### src/rtl/percept_mac_serial.sv
// Serial perceptron MAC: shifts in weight then data, executes opcode on acc.
// Define PERCEPT_SAT_EN to saturate acc on ADD/SUB/MAC overflow instead of wrapping.
module percept_mac_serial #(
    parameter int WIDTH     = 32,
    parameter int ACC_WIDTH = 64,
    parameter bit MSB_FIRST = 1'b1
) (
    input  logic                 clk,
    input  logic                 rst,
    input  logic                 rx,
    input  logic                 rx_vld,
    input  logic [2:0]           opcode,
    output logic                 tx,
    output logic                 tx_vld,
    output logic [ACC_WIDTH-1:0] acc,
    output logic                 busy,
    output logic                 done,
    output logic                 ovf
);
    localparam logic [2:0] S_IDLE      = 3'd0;
    localparam logic [2:0] S_SHIFT_W   = 3'd1;
    localparam logic [2:0] S_SHIFT_D   = 3'd2;
    localparam logic [2:0] S_EXEC      = 3'd3;
    localparam logic [2:0] S_SHIFT_OUT = 3'd4;

    localparam logic [2:0] OP_MUL  = 3'd1;
    localparam logic [2:0] OP_MAC  = 3'd2;
    localparam logic [2:0] OP_ADD  = 3'd3;
    localparam logic [2:0] OP_SUB  = 3'd4;
    localparam logic [2:0] OP_ACT  = 3'd5;
    localparam logic [2:0] OP_READ = 3'd6;
    localparam logic [2:0] OP_CLR  = 3'd7;

    localparam int CW = $clog2(ACC_WIDTH + 1);
    localparam logic [CW-1:0] W_LAST = CW'(WIDTH - 1);
    localparam logic [CW-1:0] A_LAST = CW'(ACC_WIDTH - 1);
    localparam int XW = ACC_WIDTH + 1;

    logic [2:0]           state_q, state_d;
    logic [CW-1:0]        cnt_q, cnt_d;
    logic [2:0]           op_q, op_d;
    logic [WIDTH-1:0]     w_q, w_d;
    logic [WIDTH-1:0]     d_q, d_d;
    logic [ACC_WIDTH-1:0] acc_q, acc_d;
    logic [ACC_WIDTH-1:0] sh_q, sh_d;
    logic                 ovf_q, ovf_d;
    logic                 done_q, done_d;

    logic [2*WIDTH-1:0]   w_ext, d_ext, prod;
    logic [XW-1:0]        acc_x, prod_x, d_x, sum_x;
    logic [ACC_WIDTH-1:0] res;
    logic                 arith, ovf_hit;

    function automatic logic [WIDTH-1:0] shin(input logic [WIDTH-1:0] v, input logic b);
        return MSB_FIRST ? {v[WIDTH-2:0], b} : {b, v[WIDTH-1:1]};
    endfunction

    // Operands are extended one bit past ACC_WIDTH so overflow shows as a sign-bit mismatch
    always_comb begin
        w_ext  = {{WIDTH{w_q[WIDTH-1]}}, w_q};
        d_ext  = {{WIDTH{d_q[WIDTH-1]}}, d_q};
        prod   = w_ext * d_ext;
        acc_x  = {acc_q[ACC_WIDTH-1], acc_q};
        prod_x = {{(XW-2*WIDTH){prod[2*WIDTH-1]}}, prod};
        d_x    = {{(XW-WIDTH){d_q[WIDTH-1]}}, d_q};
        arith  = (op_q == OP_MAC) || (op_q == OP_ADD) || (op_q == OP_SUB);
        sum_x  = acc_x;
        res    = acc_q;
        case (op_q)
            OP_MUL:  res = prod_x[ACC_WIDTH-1:0];
            OP_MAC:  sum_x = acc_x + prod_x;
            OP_ADD:  sum_x = acc_x + d_x;
            OP_SUB:  sum_x = acc_x - d_x;
            OP_ACT:  res = acc_q[ACC_WIDTH-1] ? '0 : acc_q;
            OP_CLR:  res = '0;
            default: res = acc_q;
        endcase
        ovf_hit = arith && (sum_x[XW-1] != sum_x[XW-2]);
        if (arith) begin
            res = sum_x[ACC_WIDTH-1:0];
`ifdef PERCEPT_SAT_EN
            if (ovf_hit) begin
                res = sum_x[XW-1] ? {1'b1, {(ACC_WIDTH-1){1'b0}}}
                                  : {1'b0, {(ACC_WIDTH-1){1'b1}}};
            end
`endif
        end
    end

    always_comb begin
        state_d = state_q;
        cnt_d   = cnt_q;
        op_d    = op_q;
        w_d     = w_q;
        d_d     = d_q;
        acc_d   = acc_q;
        sh_d    = sh_q;
        ovf_d   = ovf_q;
        done_d  = 1'b0;
        case (state_q)
            S_IDLE: begin
                if (rx_vld) begin
                    op_d    = opcode;
                    w_d     = shin(w_q, rx);
                    cnt_d   = CW'(1);
                    state_d = S_SHIFT_W;
                end
            end
            S_SHIFT_W: begin
                if (rx_vld) begin
                    w_d = shin(w_q, rx);
                    if (cnt_q == W_LAST) begin
                        cnt_d   = '0;
                        state_d = S_SHIFT_D;
                    end else begin
                        cnt_d = cnt_q + CW'(1);
                    end
                end
            end
            S_SHIFT_D: begin
                if (rx_vld) begin
                    d_d = shin(d_q, rx);
                    if (cnt_q == W_LAST) begin
                        cnt_d   = '0;
                        state_d = S_EXEC;
                    end else begin
                        cnt_d = cnt_q + CW'(1);
                    end
                end
            end
            S_EXEC: begin
                acc_d = res;
                if (op_q == OP_CLR) begin
                    ovf_d = 1'b0;
                end else if (ovf_hit) begin
                    ovf_d = 1'b1;
                end
                if (op_q == OP_READ) begin
                    sh_d    = acc_q;
                    state_d = S_SHIFT_OUT;
                end else begin
                    done_d  = 1'b1;
                    state_d = S_IDLE;
                end
            end
            S_SHIFT_OUT: begin
                sh_d = MSB_FIRST ? {sh_q[ACC_WIDTH-2:0], 1'b0}
                                 : {1'b0, sh_q[ACC_WIDTH-1:1]};
                if (cnt_q == A_LAST) begin
                    cnt_d   = '0;
                    done_d  = 1'b1;
                    state_d = S_IDLE;
                end else begin
                    cnt_d = cnt_q + CW'(1);
                end
            end
            default: state_d = S_IDLE;
        endcase
    end

    always_ff @(posedge clk) begin
        if (rst) begin
            state_q <= S_IDLE;
            cnt_q   <= '0;
            op_q    <= '0;
            w_q     <= '0;
            d_q     <= '0;
            acc_q   <= '0;
            sh_q    <= '0;
            ovf_q   <= 1'b0;
            done_q  <= 1'b0;
        end else begin
            state_q <= state_d;
            cnt_q   <= cnt_d;
            op_q    <= op_d;
            w_q     <= w_d;
            d_q     <= d_d;
            acc_q   <= acc_d;
            sh_q    <= sh_d;
            ovf_q   <= ovf_d;
            done_q  <= done_d;
        end
    end

    assign tx_vld = (state_q == S_SHIFT_OUT);
    assign tx     = tx_vld & (MSB_FIRST ? sh_q[ACC_WIDTH-1] : sh_q[0]);
    assign busy   = (state_q != S_IDLE);
    assign done   = done_q;
    assign ovf    = ovf_q;
    assign acc    = acc_q;
endmodule

### config.mk
export PLATFORM = asap7
export DESIGN_NAME = percept_mac_serial
export DESIGN_NICKNAME = d
export VERILOG_FILES = /design/src/rtl/percept_mac_serial.sv
export SDC_FILE = /design/constraint.sdc
export NUM_CORES = 2
export LEC_CHECK = 0
export BUFFER_PORTS_ARGS = -buffer_cell BUFx4_ASAP7_75t_R
export CELL_PAD_IN_SITES_DETAIL_PLACEMENT = 0
export CELL_PAD_IN_SITES_GLOBAL_PLACEMENT = 1
export CORE_ASPECT_RATIO = 2
export CORE_MARGIN = 1.2
export CORE_UTILIZATION = 45
export CORNER = WC
export DETAILED_ROUTE_END_ITERATION = 10
export GPL_ROUTABILITY_DRIVEN = 0
export PLACE_DENSITY = 0.86
export SYNTH_ARGS = -nofsm -noshare
export SYNTH_HDL_FRONTEND = slang
export SYNTH_SLANG_ARGS = --single-unit
### constraint.sdc
# times in ps, capacitances in fF
create_clock -name clk -period 3030 [get_ports clk]
set_clock_uncertainty 15 [all_clocks]
set_input_delay 303 -clock clk [delete_from_list [all_inputs] [get_ports clk]]
set_output_delay 303 -clock clk [all_outputs]
set_load 0.5 [all_outputs]
==> summary.txt <==
Timing
  • Slew Limit Headroom: about 15%
  • Period minus WS final: ~2700 ps
  • Slew Limit Fails: 0
  • Max Freq: between 300 and 400 MHz
  • RSZ-0062 raised after global routing: false
  • Final Hold Vio Count: 0
  • Setup tns final: 0 ps
  • Setup violations, final: 0
  • Final worst-path setup slack: between 300 and 400 ps
  • Final period util: just under 90%
  • Worst-margin pin slew: 273 ps

Final layout
  • NumNets Final: roughly 8300
  • Post-Layout Inst Area: 821 um^2
  • Layout cell share with drive strength beyond 1: about a quarter
  • Diode count: 0
  • Area growth, synth to finish: -0.112%
  • Final core occ: around 45%

Yosys
  • Yosys cell types: between 50 and 60
  • Most used flip-flop cell after synthesis: DFFHQNx1
  • Synthesized instance count: around 7700
  • Avg Inst Size Synth: between 0.1 and 0.15 um^2
  • Commonest cells in the netlist: 2020 x INVx1, 1044 x NOR2x1, 1017 x FAx1
  • Yosys reg bits: 207
  • Yosys warning total: 1
  • Area share of the largest cell type after synthesis: between 20 and 30%
  • Top cell type by total area after synthesis: FAx1
  • Share of synthesized registers carrying an async set or reset: 0%
  • Largest cells by area after synthesis: FAx1 25%, NOR2x1 11%, INVx1 11%
  • Count leader, synth: INVx1
  • Syn nets: 8676
  • Sequential area share after synthesis: 7.34%
  • Netlist Area Pre-Place: just over 800 um^2

Pwr
  • Combinational power share: between 70% and 80%
  • Power, Total: about 490 uW
  • Sw power: around 220 uW
  • PwrDens: slightly below 600 nW/um^2
  • Switch share: a little under half
  • Clock share of power: a little over an eighth
  • Leak pwr: about 11 uW
  • P_int: ~250 uW
  • Worst vdd ir: between 0.5 and 0.6 mV
  • Seq pwr share: 16.4%

Route
  • Detail Route Antenna Nets: 0
  • Drt total wl: around 21 mm
  • Initial drt markers: about 1300
  • Number of remaining DRC errors: 0
  • WL per Instance: about 2.6 um
  • Via density: 7.53
  • DRT Pass-1 Iters: 8
  • Via count: around 59000

Placed design
  • Post-DP Area: ~810 um^2
  • DP Wirelength: 17.2 mm
  • Port Buffers: 75
  • DP Worst Slack: a little under 400 ps

Floorplanning
  • Row count: approximately 220
  • Die Ht: roughly 63 um
  • Die ar.: 2050 um^2
  • DIE WIDTH: roughly 33 um
  • Core area: approximately 1800 um^2
  • Initial Util: ~45%
  • I/O pin count: 76

Hold path
  • Worst Hold Class: register to register

Global routing
  • Vias in the first global route: ~59000
  • Grt ovf: 0
  • Gr usage total: about 12%
  • Largest net degree at the start of global routing: 76
  • First-pass GRT wire length: 31.7 mm

Critical path
  • Critical path arrival: around 2700 ps
  • Crit-path max cell delay: 200 ps
  • Worst endpoint required time: a little over 3000 ps
  • Slowest CP cell: FAx1
  • Critical path class: register to register
  • Most used cell, CP: FAx1
  • CP Max Fanout: 21
  • CP Capture Type: register
  • Crit start category: register

Clock network
  • Root Buffer: BUFx16f
  • Clk buf depth: 3
  • CTS tree: built
  • Cts bufs inserted: 13
  • Sink Count: 207
  • Clk Latency, worst-skew pair: ~110 ps
  • Htree depth: 1
  • PostCTS Resize Cnt: 0
  • Post-CTS Hold Buffers: 0
  • Post-CTS Setup Bufs: 0
  • Reg clk slew, reported paths: 27 ps

Run
  • Max Cap Violations: 0

Outcome
  • Status: finished, final reports clean
==> critical path: cells and delay by family, from the launching register on <==
kind	cells	cell delay (ps)
simple gates	14	954
compound gates	7	424
fa+ha+maj	6	804
xor+xnor	2	110
buf+inv	2	157
flops	1	169
==> power by group through the flow <==
stage	Clock, uW	Combinational [uW]	Sequential, uW
6_report	64.3	342	79.5
4_1_cts	64.6	339	79.3
5_1_grt	66.7	355	79.6
3_3_place_gp	0	336	81.4
2_1_floorplan	0	318	70.3
3_5_place_dp	0	339	81.5
==> final timing paths <==
check / slack, ps / endpoint / depth (start not counted) / start
setup / recovery: 348 / ovf / 31 / d_q[7]
hold / removal: 62 / sh_q[35] / 1 / sh_q[35]
setup reg to reg: 348 / ovf / 31 / d_q[7]
hold reg to reg: 62 / sh_q[35] / 1 / sh_q[35]
==> metal layers <==
layer | wire length (um) | GRT usage, %
M2 | 5370 | 21.4
M6 | 6 | 0
M4 | 1630 | 1.16
M7 | 9 | 0.0480
M3 | 12700 | 31.3
M5 | 875 | 3.24
==> cells by family (layout without fill, tap and decap cells) <==
group	Yosys count	count (layout)	share of synthesized area, %
adder cells (fa/ha/maj)	1169	1169	27.7
flip-flops	207	207	7.34
buffers and inverters	2582	2219	15.8
XOR/XNOR	490	490	9.58
AND/OR/NAND/NOR	2230	2230	24.6
AO/OA/AOI/OAI	974	974	14.9
==> registers in the layout, summed over array words and instances, names as in the netlist <==
register / flops
sh_q: 64
ovf: 1
cnt_q: 7
w_q: 32
state_q: 3
acc: 64
done: 1
op_q: 3
d_q: 32
==> through the flow <==
stage,hold WS [ps],cells
floorplan,59.5,7652
global placement,61.4,7825
detailed placement,62.3,7825
CTS,62.8,7847
global route,64.7,7847
finish,62.3,7847
==> final cells by class <==
type                       instances  area, um^2
tap                              558        16.3
fill                            9336         993
clock buffer                      16        5.96
clock inverter                     6        1.40
timing repair buffer             177        16.2
sequential                       207        61.5
multi-input combinational       4863         631
inverter                        2020        88.4
==> layout by cell type (no fill, tap or decap), types with 60 or more instances in the layout <==
cell type | Yosys | routed
AND3x1 | 155 | 155
OA211x2 | 201 | 201
OR2x2 | 204 | 204
OR3x1 | 157 | 157
AO21x1 | 142 | 140
BUFx4 | 3 | 75
OAI21x1 | 64 | 64
AOI21x1 | 106 | 106
BUFx2 | 539 | 60
FAx1 | 1017 | 1017
XOR2x2 | 146 | 146
AND4x1 | 77 | 77
DFFHQNx1 | 207 | 144
XNOR2x2 | 334 | 334
NOR2x1 | 1044 | 1044
AND2x2 | 189 | 189
OA21x2 | 151 | 151
INVx1 | 2020 | 2018
AO221x1 | 128 | 128
MAJx2 | 152 | 152
NAND2x1 | 235 | 235
Power figures use the tool's default switching activity.
